This design was run with a modified .lib file in place of the original IHP SG13G2 PDK's. Gate delays, capacitances and power were changed (see the excerpt below), so these are not the results of the original IHP SG13G2. The PDK's .lef, .gds and wire RC files are unchanged.

## src/rtl/apb_master_pkg.sv

```systemverilog
// Shared definitions for the APB3 requester: FSM encoding, timeout counter
// sizing and the response codes carried back to the command side.
package apb_master_pkg;

  typedef logic [1:0] state_t;
  localparam state_t IDLE   = 2'd0;
  localparam state_t SETUP  = 2'd1;
  localparam state_t ACCESS = 2'd2;

  localparam int DEFAULT_TIMEOUT_CYCLE = 6;

  // Response codes are packed as {timeout, slverr}.
  typedef logic [1:0] rsp_code_t;
  localparam rsp_code_t RSP_OKAY    = 2'b00;
  localparam rsp_code_t RSP_SLVERR  = 2'b01;
  localparam rsp_code_t RSP_TIMEOUT = 2'b11;

  function automatic int timeout_cnt_width(input int timeout_cycle);
    int w;
    w = $clog2(timeout_cycle + 1);
    return (w < 1) ? 1 : w;
  endfunction

endpackage

```

## src/rtl/apb_timeout_cnt.sv

```systemverilog
// Saturating wait-state counter with clear/enable and an expire flag that
// marks the last permitted cycle; TIMEOUT_CYCLE = 0 never expires.
module apb_timeout_cnt
  import apb_master_pkg::*;
#(
  parameter int TIMEOUT_CYCLE = DEFAULT_TIMEOUT_CYCLE
) (
  input  logic clk_in,
  input  logic rstn_in,
  input  logic clear_in,
  input  logic enable_in,
  output logic expire_out
);

  localparam int   CNT_W   = timeout_cnt_width(TIMEOUT_CYCLE);
  localparam int   LAST    = (TIMEOUT_CYCLE > 0) ? TIMEOUT_CYCLE - 1 : 0;
  localparam logic ENABLED = (TIMEOUT_CYCLE > 0);

  logic [CNT_W-1:0] count_d, count_q;

  always_comb begin
    count_d = count_q;
    if (clear_in) begin
      count_d = '0;
    end else if (enable_in && (count_q != {CNT_W{1'b1}})) begin
      count_d = count_q + CNT_W'(1);
    end
  end

  always_ff @(posedge clk_in) begin
    if (!rstn_in) begin
      count_q <= '0;
    end else begin
      count_q <= count_d;
    end
  end

  assign expire_out = ENABLED && (count_q == CNT_W'(LAST));

endmodule

```

## src/rtl/apb_master_ctrl.sv

```systemverilog
// APB3 initiator: turns a valid/ready command into a SETUP/ACCESS transfer
// and returns a one-cycle response, aborting slaves that stall too long.
module apb_master_ctrl
  import apb_master_pkg::*;
#(
  parameter int APB_DATA_WIDTH = 32,
  parameter int APB_ADDR_WIDTH = 32,
  parameter int TIMEOUT_CYCLE  = DEFAULT_TIMEOUT_CYCLE
) (
  input  logic                        apb_clk_in,
  input  logic                        apb_rstn_in,
  input  logic                        cmd_valid_in,
  output logic                        cmd_ready_out,
  input  logic [APB_ADDR_WIDTH-1:0]   cmd_addr_in,
  input  logic                        cmd_write_in,
  input  logic [APB_DATA_WIDTH-1:0]   cmd_wdata_in,
  input  logic [APB_DATA_WIDTH/8-1:0] cmd_strb_in,
  output logic                        rsp_valid_out,
  output logic [APB_DATA_WIDTH-1:0]   rsp_rdata_out,
  output logic                        rsp_slverr_out,
  output logic                        rsp_timeout_out,
  output logic [APB_ADDR_WIDTH-1:0]   apb_addr_out,
  output logic                        apb_psel_out,
  output logic                        apb_penable_out,
  output logic                        apb_write_out,
  output logic [APB_DATA_WIDTH-1:0]   apb_wdata_out,
  output logic [APB_DATA_WIDTH/8-1:0] apb_strb_out,
  input  logic [APB_DATA_WIDTH-1:0]   apb_rdata_in,
  input  logic                        apb_ready_in,
  input  logic                        apb_slverr_in
);

  localparam int STRB_W = APB_DATA_WIDTH / 8;

  state_t                    state_d, state_q;
  logic                      cmd_ready_d, cmd_ready_q;
  logic                      psel_d, psel_q;
  logic                      penable_d, penable_q;
  logic [APB_ADDR_WIDTH-1:0] addr_d, addr_q;
  logic                      write_d, write_q;
  logic [APB_DATA_WIDTH-1:0] wdata_d, wdata_q;
  logic [STRB_W-1:0]         strb_d, strb_q;
  logic                      rsp_valid_d, rsp_valid_q;
  logic [APB_DATA_WIDTH-1:0] rsp_rdata_d, rsp_rdata_q;
  rsp_code_t                 rsp_code_d, rsp_code_q;
  logic                      expire;

  apb_timeout_cnt #(
    .TIMEOUT_CYCLE(TIMEOUT_CYCLE)
  ) u_timeout_cnt (
    .clk_in    (apb_clk_in),
    .rstn_in   (apb_rstn_in),
    .clear_in  (state_q == SETUP),
    .enable_in ((state_q == ACCESS) && !apb_ready_in),
    .expire_out(expire)
  );

  always_comb begin
    state_d     = state_q;
    cmd_ready_d = cmd_ready_q;
    psel_d      = psel_q;
    penable_d   = penable_q;
    addr_d      = addr_q;
    write_d     = write_q;
    wdata_d     = wdata_q;
    strb_d      = strb_q;
    rsp_valid_d = 1'b0;
    rsp_rdata_d = rsp_rdata_q;
    rsp_code_d  = rsp_code_q;
    case (state_q)
      IDLE: begin
        if (cmd_valid_in && cmd_ready_q) begin
          addr_d      = cmd_addr_in;
          write_d     = cmd_write_in;
          wdata_d     = cmd_wdata_in;
          strb_d      = cmd_write_in ? cmd_strb_in : '0;
          state_d     = SETUP;
          cmd_ready_d = 1'b0;
          psel_d      = 1'b1;
          penable_d   = 1'b0;
        end
      end
      SETUP: begin
        state_d   = ACCESS;
        penable_d = 1'b1;
      end
      ACCESS: begin
        // Completion wins over an expiring timeout in the same cycle.
        if (apb_ready_in || expire) begin
          state_d     = IDLE;
          cmd_ready_d = 1'b1;
          psel_d      = 1'b0;
          penable_d   = 1'b0;
          rsp_valid_d = 1'b1;
          if (apb_ready_in) begin
            rsp_rdata_d = write_q ? '0 : apb_rdata_in;
            rsp_code_d  = apb_slverr_in ? RSP_SLVERR : RSP_OKAY;
          end else begin
            rsp_rdata_d = '0;
            rsp_code_d  = RSP_TIMEOUT;
          end
        end
      end
      default: begin
        state_d     = IDLE;
        cmd_ready_d = 1'b1;
        psel_d      = 1'b0;
        penable_d   = 1'b0;
      end
    endcase
  end

  always_ff @(posedge apb_clk_in) begin
    if (!apb_rstn_in) begin
      state_q     <= IDLE;
      cmd_ready_q <= 1'b1;
      psel_q      <= 1'b0;
      penable_q   <= 1'b0;
      addr_q      <= '0;
      write_q     <= 1'b0;
      wdata_q     <= '0;
      strb_q      <= '0;
      rsp_valid_q <= 1'b0;
      rsp_rdata_q <= '0;
      rsp_code_q  <= RSP_OKAY;
    end else begin
      state_q     <= state_d;
      cmd_ready_q <= cmd_ready_d;
      psel_q      <= psel_d;
      penable_q   <= penable_d;
      addr_q      <= addr_d;
      write_q     <= write_d;
      wdata_q     <= wdata_d;
      strb_q      <= strb_d;
      rsp_valid_q <= rsp_valid_d;
      rsp_rdata_q <= rsp_rdata_d;
      rsp_code_q  <= rsp_code_d;
    end
  end

  assign cmd_ready_out   = cmd_ready_q;
  assign apb_psel_out    = psel_q;
  assign apb_penable_out = penable_q;
  assign apb_addr_out    = addr_q;
  assign apb_write_out   = write_q;
  assign apb_wdata_out   = wdata_q;
  assign apb_strb_out    = strb_q;
  assign rsp_valid_out   = rsp_valid_q;
  assign rsp_rdata_out   = rsp_rdata_q;
  assign rsp_slverr_out  = rsp_code_q[0];
  assign rsp_timeout_out = rsp_code_q[1];

endmodule

```

## config.mk

```make
export PLATFORM = ihp-sg13g2
export DESIGN_NAME = apb_master_ctrl
export DESIGN_NICKNAME = d
export VERILOG_FILES = /design/src/rtl/apb_master_pkg.sv /design/src/rtl/apb_timeout_cnt.sv /design/src/rtl/apb_master_ctrl.sv
export SDC_FILE = /design/constraint.sdc
export NUM_CORES = 1
export LEC_CHECK = 0
export ABC_AREA = 1
export BUFFER_PORTS_ARGS = -buffer_cell sg13g2_buf_1
export CAP_MARGIN = 20
export CORE_MARGIN = 20
export CORE_UTILIZATION = 45
export DETAILED_ROUTE_END_ITERATION = 12
export GPL_TIMING_DRIVEN = 0
export HOLD_SLACK_MARGIN = 0.12
export LIB_FILES = /design/modified/sg13g2_stdcell_typ_1p20V_25C.lib
export PLACE_DENSITY = 0.75
export SLEW_MARGIN = 20
export SYNTH_ARGS = -nofsm -noshare
export SYNTH_HDL_FRONTEND = slang
export SYNTH_SLANG_ARGS = --single-unit
```

## constraint.sdc

```tcl
create_clock -name apb_clk_in -period 1.25 [get_ports apb_clk_in]
set_input_delay 0.25 -clock apb_clk_in [delete_from_list [all_inputs] [get_ports apb_clk_in]]
set_output_delay 0.25 -clock apb_clk_in [all_outputs]
set_load 0.01 [all_outputs]
```

## ihp-sg13g2_excerpts/config.mk

```make
# From ihp-sg13g2/config.mk (excerpt)
# A value set with ?= is a default, which the design's own settings replace.
export DONT_USE_CELLS += \
sg13g2_lgcp_1 \
sg13g2_sighold \
sg13g2_slgcp_1 \
sg13g2_dfrbp_2
export IO_PLACER_V ?= Metal2
export IO_PLACER_H ?= Metal3
export CORE_MARGIN ?= 17.5
export PLACE_DENSITY ?= 0.65
export MIN_ROUTING_LAYER    ?= Metal2
export MAX_ROUTING_LAYER    ?= Metal5
```

## ihp-sg13g2_excerpts/tech.lef

```lef
# From ihp-sg13g2/lef/sg13g2_tech.lef (excerpt)
LAYER Metal2
  TYPE ROUTING ;
  DIRECTION VERTICAL ;
  PITCH 0.48 ;
  WIDTH 0.20 ;
END Metal2
LAYER Metal3
  TYPE ROUTING ;
  DIRECTION HORIZONTAL ;
  PITCH 0.42 ;
  WIDTH 0.20 ;
END Metal3
LAYER Metal4
  TYPE ROUTING ;
  DIRECTION VERTICAL ;
  PITCH 0.48 ;
  WIDTH 0.20 ;
END Metal4
LAYER Metal5
  TYPE ROUTING ;
  DIRECTION HORIZONTAL ;
  PITCH 0.42 ;
  WIDTH 0.20 ;
END Metal5
# From ihp-sg13g2/lef/sg13g2_stdcell.lef (excerpt)
SITE CoreSite
  CLASS CORE ;
  SIZE 0.48 BY 3.78 ;
END CoreSite
```

## ihp-sg13g2_excerpts/setRC.tcl

```tcl
# From ihp-sg13g2/setRC.tcl (excerpt)
# kohm/um and pF/um, for estimates until the routed wires are extracted.
set_layer_rc -layer Metal2 -resistance 2.53519E-03 -capacitance 1.69121E-04
set_layer_rc -layer Metal3 -resistance 1.54329E-03 -capacitance 1.82832E-04
set_layer_rc -layer Metal4 -resistance 6.31424E-04 -capacitance 1.66454E-04
set_layer_rc -layer Metal5 -resistance 6.84051E-04 -capacitance 8.57431E-05
set_wire_rc -signal -resistance 2.07259E-03 -capacitance 1.73072E-04
set_wire_rc -clock -resistance 2.48603E-03 -capacitance 1.44812E-04
```

## ihp-sg13g2_excerpts/modified/cells.lib

```liberty
/* modified .lib: these are not the original PDK's values */
/* Excerpt of the modified library that the flow read. Cells: for some kinds of gate, the type with
   the most instances after synthesis of run 1. It also covers part of the worst setup path after
   layout of run 1. Delay tables are given for some arcs of that path, cut to the rows and columns
   near its slews and loads. Where several tables fit an arc's edges, the slowest sets its delay;
   tables that set no delay on this path are left out. Further tables are examples, with their first
   few index points only. Everything else is left out. */
/* /design/modified/sg13g2_stdcell_typ_1p20V_25C.lib (modified) */
library (sg13g2_stdcell_typ_1p20V_25C) {
  delay_model : table_lookup;
  capacitive_load_unit (1,pf);
  leakage_power_unit : "1pW";
  time_unit : "1ns";
  voltage_unit : "1V";
  nom_voltage : 1.2;
  power_lut_template (POWER_7x7ds1) {
    variable_1 : input_transition_time;
    variable_2 : total_output_net_capacitance;
  }
  lu_table_template (TIMING_DELAY_7x7ds1) {
    variable_1 : input_net_transition;
    variable_2 : total_output_net_capacitance;
  }
  power_lut_template (passive_POWER_7x1ds1) {
    variable_1 : input_transition_time;
  }
  cell (sg13g2_a21oi_1) {
    area : 9.072;
    cell_leakage_power : 133.938;
    pin (Y) {
      direction : "output";
      function : "!((A1*A2)+B1)";
      timing () {
        related_pin : "B1";
        timing_sense : negative_unate;
        timing_type : combinational;
        when : "(A1 * !A2)";
        cell_fall (TIMING_DELAY_7x7ds1) {
          index_1 ("0.0186, 0.0966, 0.174");
          index_2 ("0.001, 0.0234");
          values ( \
            "0.0193672, 0.0646872", \
            "0.0383222, 0.104855", \
            "0.0484089, 0.134867" \
          );
        }
      }
      internal_power () {
        related_pin : "B1";
        rise_power (POWER_7x7ds1) {
          index_1 ("0.0186, 0.0966, 0.174");
          index_2 ("0.001, 0.0234, 0.039");
          values ( \
            "0.00260164, 0.00312072, 0.00307284", \
            "0.00253268, 0.00283201, 0.00288773", \
            "0.00271133, 0.0027432, 0.00281223" \
          );
        }
      }
    }
    pin (A1) {
      direction : "input";
      capacitance : 0.00295364;
    }
    pin (A2) {
      direction : "input";
      capacitance : 0.0029885;
    }
    pin (B1) {
      direction : "input";
      capacitance : 0.00282072;
    }
  }
  cell (sg13g2_buf_1) {
    area : 7.2576;
    cell_leakage_power : 176.507;
    pin (X) {
      direction : "output";
      function : "A";
    }
    pin (A) {
      direction : "input";
      capacitance : 0.00328192;
    }
  }
  cell (sg13g2_buf_16) {
    area : 45.36;
    pin (X) {
      direction : "output";
      function : "A";
      timing () {
        related_pin : "A";
        timing_sense : positive_unate;
        timing_type : combinational;
        cell_fall (TIMING_DELAY_7x7ds1) {
          index_1 ("0.0186, 0.0966");
          index_2 ("0.001, 0.3744, 0.624");
          values ( \
            "0.0656478, 0.134742, 0.171924", \
            "0.104163, 0.174604, 0.211694" \
          );
        }
      }
    }
    pin (A) {
      direction : "input";
      capacitance : 0.0247224;
    }
  }
  cell (sg13g2_buf_4) {
    area : 14.5152;
    pin (X) {
      direction : "output";
      function : "A";
      timing () {
        related_pin : "A";
        timing_sense : positive_unate;
        timing_type : combinational;
        cell_fall (TIMING_DELAY_7x7ds1) {
          index_1 ("0.0186, 0.0966");
          index_2 ("0.001, 0.0936");
          values ( \
            "0.0649424, 0.131712", \
            "0.103839, 0.171657" \
          );
        }
      }
    }
    pin (A) {
      direction : "input";
      capacitance : 0.00536812;
    }
  }
  cell (sg13g2_dfrbpq_1) {
    area : 48.9888;
    cell_leakage_power : 520.726;
    pin (Q) {
      direction : "output";
      function : "IQ";
    }
    pin (CLK) {
      direction : "input";
      capacitance : 0.00326822;
      internal_power () {
        rise_power (passive_POWER_7x1ds1) {
          index_1 ("0.0186, 0.0966, 0.174");
          values ( \
            "0.0145818, 0.0140719, 0.0141067" \
          );
        }
      }
    }
    pin (D) {
      direction : "input";
      capacitance : 0.00167515;
    }
    pin (RESET_B) {
      direction : "input";
      capacitance : 0.00600226;
    }
    ff (IQ,IQN) {
      clear : "RESET_B'";
      clocked_on : "CLK";
      next_state : "D";
    }
  }
  cell (sg13g2_dfrbpq_2) {
    area : 50.8032;
    pin (Q) {
      direction : "output";
      function : "IQ";
      timing () {
        related_pin : "CLK";
        timing_sense : non_unate;
        timing_type : rising_edge;
        cell_fall (TIMING_DELAY_7x7ds1) {
          index_1 ("0.0186, 0.0966");
          index_2 ("0.001, 0.0468");
          values ( \
            "0.223507, 0.307086", \
            "0.27386, 0.357343" \
          );
        }
      }
    }
    pin (CLK) {
      direction : "input";
      capacitance : 0.00327929;
    }
    pin (D) {
      direction : "input";
      capacitance : 0.00167947;
    }
    pin (RESET_B) {
      direction : "input";
      capacitance : 0.00605425;
    }
    ff (IQ,IQN) {
      clear : "RESET_B'";
      clocked_on : "CLK";
      next_state : "D";
    }
  }
  cell (sg13g2_inv_1) {
    area : 5.4432;
    cell_leakage_power : 63.0032;
    pin (Y) {
      direction : "output";
      function : "!(A)";
      timing () {
        related_pin : "A";
        timing_sense : negative_unate;
        timing_type : combinational;
        cell_rise (TIMING_DELAY_7x7ds1) {
          index_1 ("0.0186, 0.0966");
          index_2 ("0.001, 0.0234, 0.039");
          values ( \
            "0.0217986, 0.0899907, 0.135825", \
            "0.0422234, 0.135022, 0.182683" \
          );
        }
      }
    }
    pin (A) {
      direction : "input";
      capacitance : 0.00289612;
    }
  }
  cell (sg13g2_nand2_2) {
    area : 10.8864;
    pin (Y) {
      direction : "output";
      function : "!(A*B)";
      timing () {
        related_pin : "B";
        timing_sense : negative_unate;
        timing_type : combinational;
        cell_fall (TIMING_DELAY_7x7ds1) {
          index_1 ("0.0966, 0.174");
          index_2 ("0.001, 0.0468");
          values ( \
            "0.073415, 0.217796", \
            "0.0905297, 0.25818" \
          );
        }
      }
    }
    pin (A) {
      direction : "input";
      capacitance : 0.00766052;
    }
    pin (B) {
      direction : "input";
      capacitance : 0.00782699;
    }
  }
  cell (sg13g2_nand4_1) {
    area : 10.8864;
    cell_leakage_power : 108.055;
    pin (Y) {
      direction : "output";
      function : "!(A*B*C*D)";
    }
    pin (A) {
      direction : "input";
      capacitance : 0.00393331;
    }
    pin (B) {
      direction : "input";
      capacitance : 0.00412417;
    }
    pin (C) {
      direction : "input";
      capacitance : 0.00414983;
    }
    pin (D) {
      direction : "input";
      capacitance : 0.0041091;
    }
  }
  cell (sg13g2_nor2_2) {
    area : 10.8864;
    pin (Y) {
      direction : "output";
      function : "!(A+B)";
      timing () {
        related_pin : "A";
        timing_sense : negative_unate;
        timing_type : combinational;
        cell_rise (TIMING_DELAY_7x7ds1) {
          index_1 ("0.0186, 0.0966");
          index_2 ("0.001, 0.0234, 0.039");
          values ( \
            "0.0535767, 0.144436, 0.206122", \
            "0.0853102, 0.186181, 0.248949" \
          );
        }
      }
    }
    pin (A) {
      direction : "input";
      capacitance : 0.00702202;
    }
    pin (B) {
      direction : "input";
      capacitance : 0.00678123;
    }
  }
  cell (sg13g2_nor2b_1) {
    area : 9.072;
    cell_leakage_power : 203.202;
    pin (Y) {
      direction : "output";
      function : "!(A+!B_N)";
    }
    pin (A) {
      direction : "input";
      capacitance : 0.00353741;
    }
    pin (B_N) {
      direction : "input";
      capacitance : 0.00274178;
    }
  }
  cell (sg13g2_o21ai_1) {
    area : 9.072;
    cell_leakage_power : 106.378;
    pin (Y) {
      direction : "output";
      function : "!((A1+A2)*B1)";
      timing () {
        related_pin : "A2";
        timing_sense : negative_unate;
        timing_type : combinational;
        cell_rise (TIMING_DELAY_7x7ds1) {
          index_1 ("0.0186, 0.0966, 0.174");
          index_2 ("0.001, 0.0234");
          values ( \
            "0.0502961, 0.186073", \
            "0.0755918, 0.216713", \
            "0.0933461, 0.246644" \
          );
        }
      }
      internal_power () {
        related_pin : "B1";
        rise_power (POWER_7x7ds1) {
          index_1 ("0.0186, 0.0966");
          index_2 ("0.001, 0.0234");
          values ( \
            "0.00160531, 0.00209212", \
            "0.00145993, 0.00186839" \
          );
        }
      }
    }
    pin (A1) {
      direction : "input";
      capacitance : 0.00492246;
    }
    pin (A2) {
      direction : "input";
      capacitance : 0.00487728;
    }
    pin (B1) {
      direction : "input";
      capacitance : 0.00468606;
    }
  }
  cell (sg13g2_tiehi) {
    area : 7.2576;
    cell_leakage_power : 74.3246;
    pin (L_HI) {
      direction : "output";
      function : "1";
    }
  }
  cell (sg13g2_xor2_1) {
    area : 14.5152;
    cell_leakage_power : 292.011;
    pin (X) {
      direction : "output";
      function : "(A^B)";
      timing () {
        related_pin : "A";
        timing_sense : non_unate;
        timing_type : combinational;
        cell_rise (TIMING_DELAY_7x7ds1) {
          index_1 ("0.0186, 0.0966");
          index_2 ("0.001, 0.0234, 0.039");
          values ( \
            "0.0857403, 0.278374, 0.410308", \
            "0.127516, 0.3267, 0.459063" \
          );
        }
      }
    }
    pin (A) {
      direction : "input";
      capacitance : 0.00781357;
    }
    pin (B) {
      direction : "input";
      capacitance : 0.00698443;
    }
  }
}
```

Results with the modified .lib:
## The excerpt's cells in the synthesized netlist of run 1

Instances and area:

| cell type | count | area of all instances (sq um) |
|---|---|---|
| a21oi_1 | 116 | 1052.4 |
| dfrbpq_1 | 111 | 5437.8 |
| o21ai_1 | 101 | 916.3 |
| inv_1 | 84 | 457.2 |
| nand4_1 | 36 | 391.9 |
| buf_1 | 29 | 210.5 |
| nor2b_1 | 5 | 45.4 |
| buf_4 | 2 | 29.0 |
| nor2_2 | 2 | 21.8 |
| xor2_1 | 1 | 14.5 |
| nand2_2 | 1 | 10.9 |
| tiehi | 1 | 7.3 |
| other types (6) | 31 | 255.8 |
| all cells | 520 | 8850.6 |

## Slew, load and delay along the final worst setup path of run 1

Extracted parasitics: loads include the wires, and delays are computed at the effective capacitance, not at the whole load.

| start of the path | value |
|---|---|
| kind | register to register |
| clock arrival at the launching flip-flop | 0.3702 ns |

Arcs:

| cell type | timing arc | edge in and out | input wire delay (ns) | slew at the input (ns) | load capacitance (pF) | arc delay (ns) | output arrival (ns) |
|---|---|---|---|---|---|---|---|
| dfrbpq_2 | CLK->Q | rise->fall | 0.0000 | 0.0348 | 0.0342 | 0.2942 | 0.6644 |
| nor2_2 | A->Y | fall->rise | 0.0004 | 0.0868 | 0.0137 | 0.1379 | 0.8027 |
| nand2_2 | B->Y | rise->fall | 0.0001 | 0.1077 | 0.0234 | 0.1481 | 0.9509 |
| buf_8 | A->X | fall->fall | 0.0003 | 0.1106 | 0.0328 | 0.1207 | 1.0718 |
| buf_16 | A->X | fall->fall | 0.0004 | 0.0313 | 0.1009 | 0.0889 | 1.1612 |
| buf_4 | A->X | fall->fall | 0.0021 | 0.0356 | 0.0336 | 0.0967 | 1.2600 |
| buf_8 | A->X | fall->fall | 0.0004 | 0.0410 | 0.0533 | 0.0955 | 1.3559 |
| o21ai_1 | A2->Y | fall->rise | 0.0007 | 0.0361 | 0.0068 | 0.0912 | 1.4478 |
| a21oi_1 | B1->Y | rise->fall | 0.0001 | 0.0880 | 0.0110 | 0.0649 | 1.5128 |

| end of the path | value |
|---|---|
| data arrival time | 1.5130 ns |
| required time | 1.4476 ns |
| setup slack | -0.0654 ns |

Results with the modified .lib:
==> results.md, run 1 <==
* # fillers at 672
* Pre-CTS setup slack at -0.4525 ns
* Final Cycle Share at 1.052
* Number of CTS-inserted buffers at 17
* Final Hold Fails at 0
* Wire per inst at 28.24 um
* First-pass GRT wire length at 40510 um
* Detailed Place HPWL at 18640 um
* Grt total ovfl at 0
* Top cells by area, synth: dfrbpq_1 (61%), a21oi_1 (12%), o21ai_1 (10%)
* Post-synth top flop: dfrbpq_1
* Fin. max-slew vios at 0
* Wl on Metal2 at 15520 um
* H-tree Lvls at 4
* Pwr Density at 826.0 mW/mm2
* Cell count after synthesis at 520
* Core Rows at 36
* Logic pwr share at 0.138
* Clk sinks at 111
* IO Pins at 213
* FMAX at 760.2 MHz
* Tap cells at 0
* CTS tree: built
* Initial antenna violation count at 0
* Sequential share of the synthesized area at 0.6144
* Hold WC Path Type: in -> reg
* Die X at 180.2 um
* Post-synth top area cell: dfrbpq_1
* VDD IR max at 10380 uV
* Metal4 WL at 1931 um
* Synth cell count leaders: a21oi_1 (116), dfrbpq_1 (111), o21ai_1 (101)
* Worst Path Required at 1.45 ns
* # nets final at 1137
* First-pass DRT Iterations at 5
* Post-synthesis compound-gate area fraction at 0.2224
* Total Routing Usage GR at 0.1106
* GP Congestion at 0.6014
* WL final at 29080 um
* Largest family of logic cells by synthesized area: compound AO/OA/AOI/OAI gates
* Initial DRC Count at 533
* Critical path endpoint category: register
* Longest Clk Path Bufs at 2
* Vias in the first global route at 5511
* Status: finished with violations
* Metal3 wire length at 11600 um
* Initial Util at 0.4656
* Max-fanout violation count at 1
* #FFs+latches synth at 111
* Hold_ws at 0.1888 ns
* Critical path fanouts, max at 8
* Clock share of power at 0.304
* Vias at 5774
* Synthesized area per cell at 17.02 um2
* Worst slew margin at 0.8815
* Largest net degree at the start of global routing at 17
* Static Leak at 533.6 nW
* Tmin final at 1.315 ns
* Worst Tran Pin Value at 0.2971 ns
* Core Region at 0.01901 mm2
* Root Buffer Master: buf_8
* P&R area growth vs syn at 69.33%
* Sw frac at 0.1699
* Synth top area share at 0.6144
* Ys Warns at 1
* Final Setup Violations at 40
* Final total power at 12.38 mW
* MaxCap Viol Count at 0
* CP arrival at 1.51 ns
* RSZ-0062 raised after global routing: true
* Sw power at 2.104 mW
* Most numerous cell in the Yosys netlist: a21oi_1
* Unique cell type count in the Yosys netlist at 18
* Vias/cell at 5.606
* CTS clk-pin slew, worst paths at 0.04 ns
* Failing checks: fanout limit, setup timing
* Sequential power share at 0.558
* Synthesized-area fraction occupied by and/or/nand/nor cells at 0.06970
* Layout Skew at 0.003534 ns
* WS Path Type: reg -> reg
* Crit path launch type: register
* Post-Syn Area at 0.008851 mm2
* Die H at 180.2 um
* Internal at 10.27 mW
* ANT cells at 0
* Antenna-violating nets left at 0
* XOR/XNOR share of the synthesized area at 0.001640
* Setup ws final at -0.06539 ns
* Mux cell area share after synthesis at 0
* Share of layout cells above drive strength 1 at 0.09903
* # port buffers at 211
* Die ar. at 0.03249 mm2
* Residual DRC at 0
* Worst skew pair latency at 0.37 ns
## critical path: stages, from the launching register on
cell and delay [ns]:
dfrbpq_2 0.29, nor2_2 0.14, nand2_2 0.15, buf_8 0.12
buf_16 0.09, buf_4 0.10, buf_8 0.10, o21ai_1 0.09
a21oi_1 0.06
## per-layer routing
| metal | vias to the layer above | part of all wire | global-route usage |
|---|---|---|---|
| Metal5 | - | 0.0011 | 0 |
| Metal4 | 10 | 0.066 | 0.005075 |
| Metal3 | 300 | 0.40 | 0.1560 |
| Metal2 | 2686 | 0.53 | 0.2990 |
| Metal1 | 2778 | - | - |
## placed cells by master (no fill, tap or decap)
| master | netlist | layout |
|---|---|---|
| a21oi_1 | 116 | 105 |
| a21oi_2 | 0 | 11 |
| buf_1 | 29 | 266 |
| buf_16 | 0 | 28 |
| buf_2 | 12 | 21 |
| buf_4 | 2 | 9 |
| buf_8 | 0 | 18 |
| dfrbpq_1 | 111 | 106 |
| dfrbpq_2 | 0 | 5 |
| dlygate4sd3_1 | 0 | 101 |
| inv_1 | 84 | 82 |
| inv_2 | 0 | 1 |
| inv_4 | 0 | 1 |
| nand2_1 | 13 | 10 |
| nand2_2 | 1 | 4 |
| nand3_1 | 1 | 1 |
| nand4_1 | 36 | 36 |
| nor2_1 | 3 | 3 |
| nor2_2 | 2 | 2 |
| nor2b_1 | 5 | 4 |
| nor2b_2 | 1 | 2 |
| nor3_1 | 1 | 1 |
| o21ai_1 | 101 | 101 |
| tiehi | 1 | 111 |
| xor2_1 | 1 | 1 |
## registers in the layout, indices dropped and copies added (netlist names)
name,flops
rsp_code_q,2
u_timeout_cnt.count_q,3
apb_strb_out,4
apb_psel_out,1
apb_addr_out,32
apb_penable_out,1
apb_wdata_out,32
cmd_ready_out,1
rsp_rdata_out,32
rsp_valid_out,1
apb_write_out,1
state_q,1
## path summary, 6_finish.rpt
check | start | end | slack (ns) | cells past startpoint
worst max-delay path | apb_penable_out | apb_addr_out[24] | -0.07 | 8
worst min-delay path | cmd_write_in | apb_write_out | 0.19 | 3
worst max register to register | apb_penable_out | apb_addr_out[24] | -0.07 | 8
worst min register to register | apb_addr_out[11] | apb_addr_out[11] | 0.36 | 2
## per-stage QoR
step	utilization	area, um2	setup TNS (ns)	instances
5_1_grt	0.7885	14990	-4.933	1030
3_5_place_dp	0.6039	11480	-29.62	882
6_report	0.7885	14990	-0.6596	1030
3_3_place_gp	0.5882	11180	-6.840	841
2_1_floorplan	-	9649	0	630
4_1_cts	0.7528	14310	-0.02099	1020
## logic make-up (layout without fill, tap and decap cells)
group                  count (synthesis)  after routing
AO/OA/AOI/OAI                        217            217
buffers and inverters                127            527
flip-flops                           111            111
AND/OR/NAND/NOR                       63             63
other                                  1            111
XOR/XNOR                               1              1
## final cells by class
class                      count  area [um2]  area share
inverter                      84       464.5     0.03099
clock buffer                  18       756.6     0.05048
sequential                   111        5447      0.3634
multi-input combinational    281        2674      0.1785
tie                          111       805.6     0.05375
buffer                        43       582.4     0.03886
timing repair buffer         382        4257      0.2840
## power groups by stage
stage	logic, mW	clock network [mW]	registers (mW)
floorplan	0.459	0	7.00
global placement	0.908	0	6.95
detailed placement	0.995	0	6.97
CTS	1.38	3.80	6.90
global route	1.82	3.93	6.93
finish	1.71	3.76	6.91
## what timing repair did
item,CTS,global route
hold buffers,101,0
gates cloned,0,0
setup buffers,21,18
hold endpoints to repair,101,0
gates resized for setup,73,67
endpoints found under the setup margin,98,96
pin swaps,8,47
Power figures use the tool's default switching activity.
==> run 2: changes to the inputs <==
- ABC_AREA: 1 -> 0
- BUFFER_PORTS_ARGS: -buffer_cell sg13g2_buf_1 -> unset
- CORE_MARGIN: 20 -> unset
- DONT_BUFFER_PORTS: unset -> 1
- PLACE_DENSITY: 0.75 -> unset
Results with the modified .lib:
==> run 2 against run 1 <==
Compared with the run above: the flow still finishes with violations (fanout limit, setup timing); clock skew up 0.0021 ns; utilization fell by 11 points; global-route usage down 0.83 points; register-to-register slack better by 0.04 ns; largest power group unchanged; largest cell class unchanged; sequential cell count did not move.
==> results.md, run 2 <==
* First-pass DRT Iterations at 5
* CTS tree: built
* Metal4 usage at 0.003008
* Pre-CTS setup slack at -0.5917 ns
* Most used routing layer: Metal2
* Worst skew pair latency at 0.37 ns
* Residual DRC at 0
* Initial antenna violation count at 0
* Vias/cell at 5.939
* Slowest cell on crit path: dfrbpq_2
* Vias at 4995
* Initial Util at 0.4582
* Synth cell count leaders: dfrbpq_1 (111), o21ai_1 (105), inv_1 (71), nand2_1 (71), nand4_1 (70)
* Critical path endpoint category: register
* Final Hold Fails at 0
* Longest Clk Path Bufs at 2
* RSZ-0062 raised after global routing: true
* Pwr Density at 854.2 mW/mm2
* WS Path Type: reg -> reg
* Synthesized area per cell at 17.28 um2
* Die X at 180.6 um
* P&R area growth vs syn at 47.36%
* Antenna-violating nets left at 0
* Number of CTS-inserted buffers at 17
* Crit path launch type: register
* Synth top area share at 0.5700
* IO Pins at 213
* Metal2 Track Usage GR at 0.2679
* Final instance area at 0.01406 mm2
* Tmin final at 1.280 ns
* Root Buffer Master: buf_8
* Static Leak at 727.1 nW
* Setup crit start: apb_penable_out
* Status: finished with violations
* Grt total ovfl at 0
* Most common cell on crit path: buf_16
* ANT cells at 0
* Worst slew margin at 0.9038
* Most numerous cell in the Yosys netlist: dfrbpq_1
* Worst Path Required at 1.46 ns
* Layout Skew at 0.005663 ns
* FF-to-FF path depth at 7
* #FFs+latches synth at 111
* FF-to-FF setup slack at -0.03 ns
* Clk sinks at 111
* Reg-to-Reg End: state_q[0]
* Total Routing Usage GR at 0.1023
* Top cells by area, synth: dfrbpq_1 (57%), o21ai_1 (10%), nand4_1 (8.0%)
* Fin. max-slew vios at 0
* Initial DRC Count at 364
* Core Rows at 38
* Share of layout cells above drive strength 1 at 0.1249
* Final Cycle Share at 1.024
* Worst setup path end: state_q[0]
* CP arrival at 1.49 ns
* Core Region at 0.02082 mm2
* CP cell instances: nor2_2, buf_8, and2_2, buf_16, buf_16, buf_16, and2_1
* Wire per inst at 30.14 um
* Largest net degree at the start of global routing at 17
* Metal3 Resource Use GR at 0.1519
* Commonest non-fill, non-tap cell in the layout: tiehi
* Worst Tran Pin Value at 0.2412 ns
* Tap cells at 0
* Placed Area at 0.01067 mm2
* Post-synth top flop: dfrbpq_1
* Max-fanout violation count at 1
* Final total power at 12.01 mW
* WL final at 25350 um
* CTS clk-pin slew, worst paths at 0.04 ns
* Reg-to-reg startpoint: apb_penable_out
* VDD IR max at 22150 uV
* H-tree Lvls at 4
* Failing checks: fanout limit, setup timing
* FMAX at 781.5 MHz
* Die ar. at 0.03262 mm2
* Final Setup Violations at 21
* Commonest cells after routing, fill and taps aside: tiehi (111), o21ai_1 (105), dfrbpq_1 (105), dlygate4sd3_1 (105)
* # port buffers at 0
* Post-synth top area cell: dfrbpq_1
* Hold WC Path Type: in -> reg
* Cell count after synthesis at 552
* Detailed Place HPWL at 18070 um
* Sequential share of the synthesized area at 0.5700
* Vias in the first global route at 4995
* MaxCap Viol Count at 0
* Post-Syn Area at 0.009540 mm2
* Critical path fanouts, max at 8
* Setup ws final at -0.02954 ns
* Slowest stage delay, CP at 0.31 ns
* Post-Place Cells at 708
* # nets final at 948
* GP Congestion at 0.5880
* Die H at 180.6 um
* First-pass GRT wire length at 37940 um
* Unique cell type count in the Yosys netlist at 27
* Layout Utilization at 0.6751
* Ys Warns at 1
* Layout Cells excl Fill at 841
## run 2: changes by cell type after synthesis, sizes merged, moves of 4 or more
cell   previous run  this run
o21ai           101       105
a21oi           116         7
and2              0         7
buf              43        54
inv              84        71
nand2            14        71
nand4            36        70
or3               0        32
## run 2: worst max-delay path: cells and delay by family (launching register included)
family | cells | cell delay, ns
flops | 1 | 0.31
simple gates | 3 | 0.39
buf+inv | 4 | 0.40
## run 2: what timing repair did
| item | 4_1_cts | 5_1_grt |
|---|---|---|
| pin swaps | 31 | 19 |
| gates cloned | 0 | 0 |
| setup buffers | 7 | 4 |
| hold buffers | 105 | 0 |
| hold endpoints to repair | 103 | 0 |
| resized for setup | 81 | 37 |
| setup endpoints to repair | 105 | 98 |
## run 2: how the worst min path moves through the flow
stage                     startpoint                 to  slack (ns)  cells after the start
floorplan              rsp_code_q[0]      rsp_code_q[0]        0.37                      2
global placement     cmd_addr_in[15]   apb_addr_out[15]        0.38                      2
detailed placement  cmd_wdata_in[16]  apb_wdata_out[16]        0.38                      2
CTS                     cmd_write_in      apb_write_out        0.12                      3
global route            cmd_write_in    apb_strb_out[3]        0.13                      3
finish                  cmd_write_in      apb_write_out        0.14                      3
## run 2: logic make-up (layout without fill, tap and decap cells)
group,after synthesis,after routing,synth area share
buf+inv,125,304,0.1135
flops,111,111,0.5700
simple gates,200,200,0.2056
compound gates,115,115,0.1101
other cells,1,111,0.0007608
## run 2: routing by layer
layer,wire length (um),part of all wire,vias up
Metal1,-,-,2435
Metal2,13140,0.52,2357
Metal3,10830,0.43,201
Metal4,1361,0.054,2
Metal5,8,0.00032,-
## run 2: stage by stage
stage          setup TNS (ns)  hold WS, ns
5_1_grt                -4.749       0.1266
2_1_floorplan               0       0.3655
3_3_place_gp           -6.353       0.3789
4_1_cts                -1.044       0.1223
3_5_place_dp           -40.74       0.3829
6_report              -0.1697       0.1397
## run 2: where the power goes
group          switching, mW  internal (mW)
Sequential             0.151           6.67
Combinational          0.572          0.839
Clock                   1.21           2.56
Total                   1.93           10.1
## run 2: area by class of cell
class / instances / area [um2]
buffer: 53 / 834.6
clock buffer: 18 / 756.6
fill: 931 / 6764
inverter: 71 / 386.5
multi-input combinational: 315 / 3014
sequential: 111 / 5449
tie: 111 / 805.6
timing repair buffer: 162 / 2812
==> run 3: changes to the inputs <==
--- a/config.mk
+++ b/config.mk
@@ -9,4 +9,5 @@
 export CAP_MARGIN = 20
 export CORE_UTILIZATION = 45
+export CTS_BUF_LIST = sg13g2_buf_8 sg13g2_buf_16
 export DETAILED_ROUTE_END_ITERATION = 12
 export DONT_BUFFER_PORTS = 1
==> constraint.sdc (replaced) <==
create_clock -name apb_clk_in -period 1.25 [get_ports apb_clk_in]
set_input_delay 0.25 -clock apb_clk_in [delete_from_list [all_inputs] [get_ports apb_clk_in]]
set_output_delay 0.25 -clock apb_clk_in [all_outputs]
set_load 0.05 [all_outputs]
Results with the modified .lib:
==> run 3 against run 2 <==
Compared with the run above: the flow still finishes with violations (fanout limit, setup timing); maximum frequency is 7.9% lower; setup slack worse by 0.11 ns; via count is 1.0% higher; sequential cell count stayed put; wire length is 1.9% higher; worst hold slack better by 0.066 ns; critical path depth stayed put; largest power group unchanged; highest routed layer unchanged.
==> results.md, run 3 (same netlist as run 2, synthesis figures left out) <==
* Most common cell on crit path: buf_8
* Detailed Place HPWL at 18100 um
* Reg-to-Reg End: apb_addr_out[0]
* # nets final at 950
* Static Leak at 732.1 nW
* Root Buffer Master: buf_8
* Worst Path Required at 1.44 ns
* Metal3 wire length at 10740 um
* WS Path Type: reg -> reg
* Sw frac at 0.1832
* Core Rows at 38
* Hold worst-path end: apb_wdata_out[1]
* GP Congestion at 0.5785
* Initial DRC Count at 340
* Slowest cell on crit path: dfrbpq_2
* Longest Clk Path Bufs at 2
* Max-fanout violation count at 1
* Sequential power share at 0.575
* Pwr Density at 874.4 mW/mm2
* Core Region at 0.02082 mm2
* # port buffers at 0
* FF-to-FF setup slack at -0.14 ns
* RSZ-0062 raised after global routing: true
* Metal4 WL at 1073 um
* Failing checks: fanout limit, setup timing
* Hold Path Depth at 4
* Antenna-violating nets left at 0
* Sw power at 2.260 mW
* Clock share of power at 0.312
* Total Routing Usage GR at 0.1069
* VDD IR max at 15990 uV
* Share of layout cells above drive strength 1 at 0.1192
* Number of CTS-inserted buffers at 17
* Slowest stage delay, CP at 0.41 ns
* Setup ws final at -0.1391 ns
* ANT cells at 0
* MaxCap Viol Count at 0
* First-pass DRT Iterations at 4
* Residual DRC at 0
* Vias in the first global route at 5020
* Worst Tran Pin Value at 0.3704 ns
* Vias at 5046
* Hold_ws at 0.2057 ns
* Layout Skew at 0.005119 ns
* Final setup TNS at -9.398 ns
* FMAX at 719.9 MHz
* First-pass GRT wire length at 39370 um
* Wl on Metal2 at 13990 um
* Fin. max-slew vios at 0
* H-tree Lvls at 4
* P&R area growth vs syn at 47.89%
* IO Pins at 213
* Status: finished with violations
* Commonest non-fill, non-tap cell in the layout: tiehi
* Die H at 180.6 um
* Internal at 10.08 mW
* Layout Utilization at 0.6776
* Reg-to-reg startpoint: apb_penable_out
* Critical path endpoint category: register
* Multi-input logic area at 0.003014 mm2
* Commonest cells after routing, fill and taps aside: tiehi (111), dfrbpq_1 (108), o21ai_1 (105)
* CTS clk-pin slew, worst paths at 0.04 ns
* Final Setup Violations at 103
* CP arrival at 1.58 ns
* Hold Startpoint: apb_rstn_in
* Crit path launch type: register
* Clk sinks at 111
* Tmin final at 1.389 ns
* Initial Util at 0.4582
* Logic pwr share at 0.113
* FF-to-FF path depth at 7
* Initial antenna violation count at 0
* Worst slew margin at 0.8523
* FF+latch area at 0.005443 mm2
* CTS tree: built
* Worst skew pair latency at 0.37 ns
* Hold WC Path Type: in -> reg
* Vias/cell at 5.895
* Wire per inst at 30.17 um
* Die ar. at 0.03262 mm2
* Final Hold Fails at 0
* WL final at 25830 um
* Final Cycle Share at 1.111
* Critical path fanouts, max at 8
* Die X at 180.6 um
* Tap cells at 0
* Largest net degree at the start of global routing at 17
* CP cell instances: nor2_2, buf_8, and2_2, buf_8, buf_8, buf_2, o21ai_1
* # fillers at 876
* Grt total ovfl at 0
run 3: cell types whose count changed in the layout (fill, tap and decap cells not counted):
cell | previous run | this run
dfrbpq_1 | 105 | 108
buf_8 | 28 | 43
buf_1 | 33 | 35
buf_16 | 30 | 25
buf_4 | 17 | 7
inv_1 | 71 | 85
dfrbpq_2 | 6 | 3
dlygate4sd3_1 | 105 | 104
run 3: repair_timing:
| item | in CTS | in global routing |
|---|---|---|
| endpoints found under the hold margin | 108 | 0 |
| setup buffers | 12 | 1 |
| endpoints found under the setup margin | 106 | 104 |
| hold buffers | 104 | 0 |
| gates resized for setup | 102 | 11 |
| pin swaps | 37 | 19 |
run 3: worst max-delay path by stage:
stage | from | to | slack (ns) | cells after the start
6_report | apb_penable_out | apb_addr_out[0] | -0.14 | 7
5_1_grt | apb_penable_out | apb_wdata_out[29] | -0.21 | 7
4_1_cts | cmd_ready_out | state_q[0] | -0.13 | 7
3_5_place_dp | apb_rstn_in | apb_strb_out[2] | -0.64 | 8
3_3_place_gp | cmd_ready_out | apb_strb_out[3] | -0.14 | 5
2_1_floorplan | cmd_ready_out | state_q[0] | 0.04 | 6
run 3: final cells by class:
class | instances | share of cell area
Tie cell | 111 | 0.05710
Sequential cell | 111 | 0.3858
Buffer | 54 | 0.05633
Inverter | 71 | 0.02739
Clock buffer | 17 | 0.05311
Clock inverter | 14 | 0.005401
Multi-Input combinational cell | 315 | 0.2136
Timing Repair Buffer | 163 | 0.2013
run 3: metrics by stage:
step | cell area (um2) | std cells | worst slack (ns) | total power [mW]
after global placement | 10340 | 662 | -0.1354 | 7.840
after CTS | 14020 | 855 | -0.1285 | 12.33
after floorplan | 10340 | 662 | 0.04058 | 7.690
after detailed placement | 10680 | 708 | -0.6442 | 7.927
after global routing | 14110 | 856 | -0.2089 | 12.60
final | 14110 | 856 | -0.1391 | 12.34
run 3: critical path, delay by kind of cell, from the launching register on:
kind / cells / cell delay, ns
DFF: 1 / 0.41
and+or+nand+nor: 2 / 0.27
buffers and inverters: 4 / 0.43
AOI/OAI and AO/OA: 1 / 0.09
run 3: power groups by stage:
stage	Clock (mW)	Combinational, mW	Sequential [mW]
4_1_cts	3.90	1.33	7.10
6_report	3.85	1.40	7.09
2_1_floorplan	0	0.581	7.11
3_5_place_dp	0	0.758	7.17
3_3_place_gp	0	0.674	7.17
5_1_grt	4.02	1.47	7.11
run 3: metal layers:
layer,track usage,up-vias,part of all wire
Metal1,-,2465,-
Metal2,0.2836,2381,0.54
Metal3,0.1544,194,0.42
Metal4,0.005333,6,0.042
Metal5,0,-,0.0013
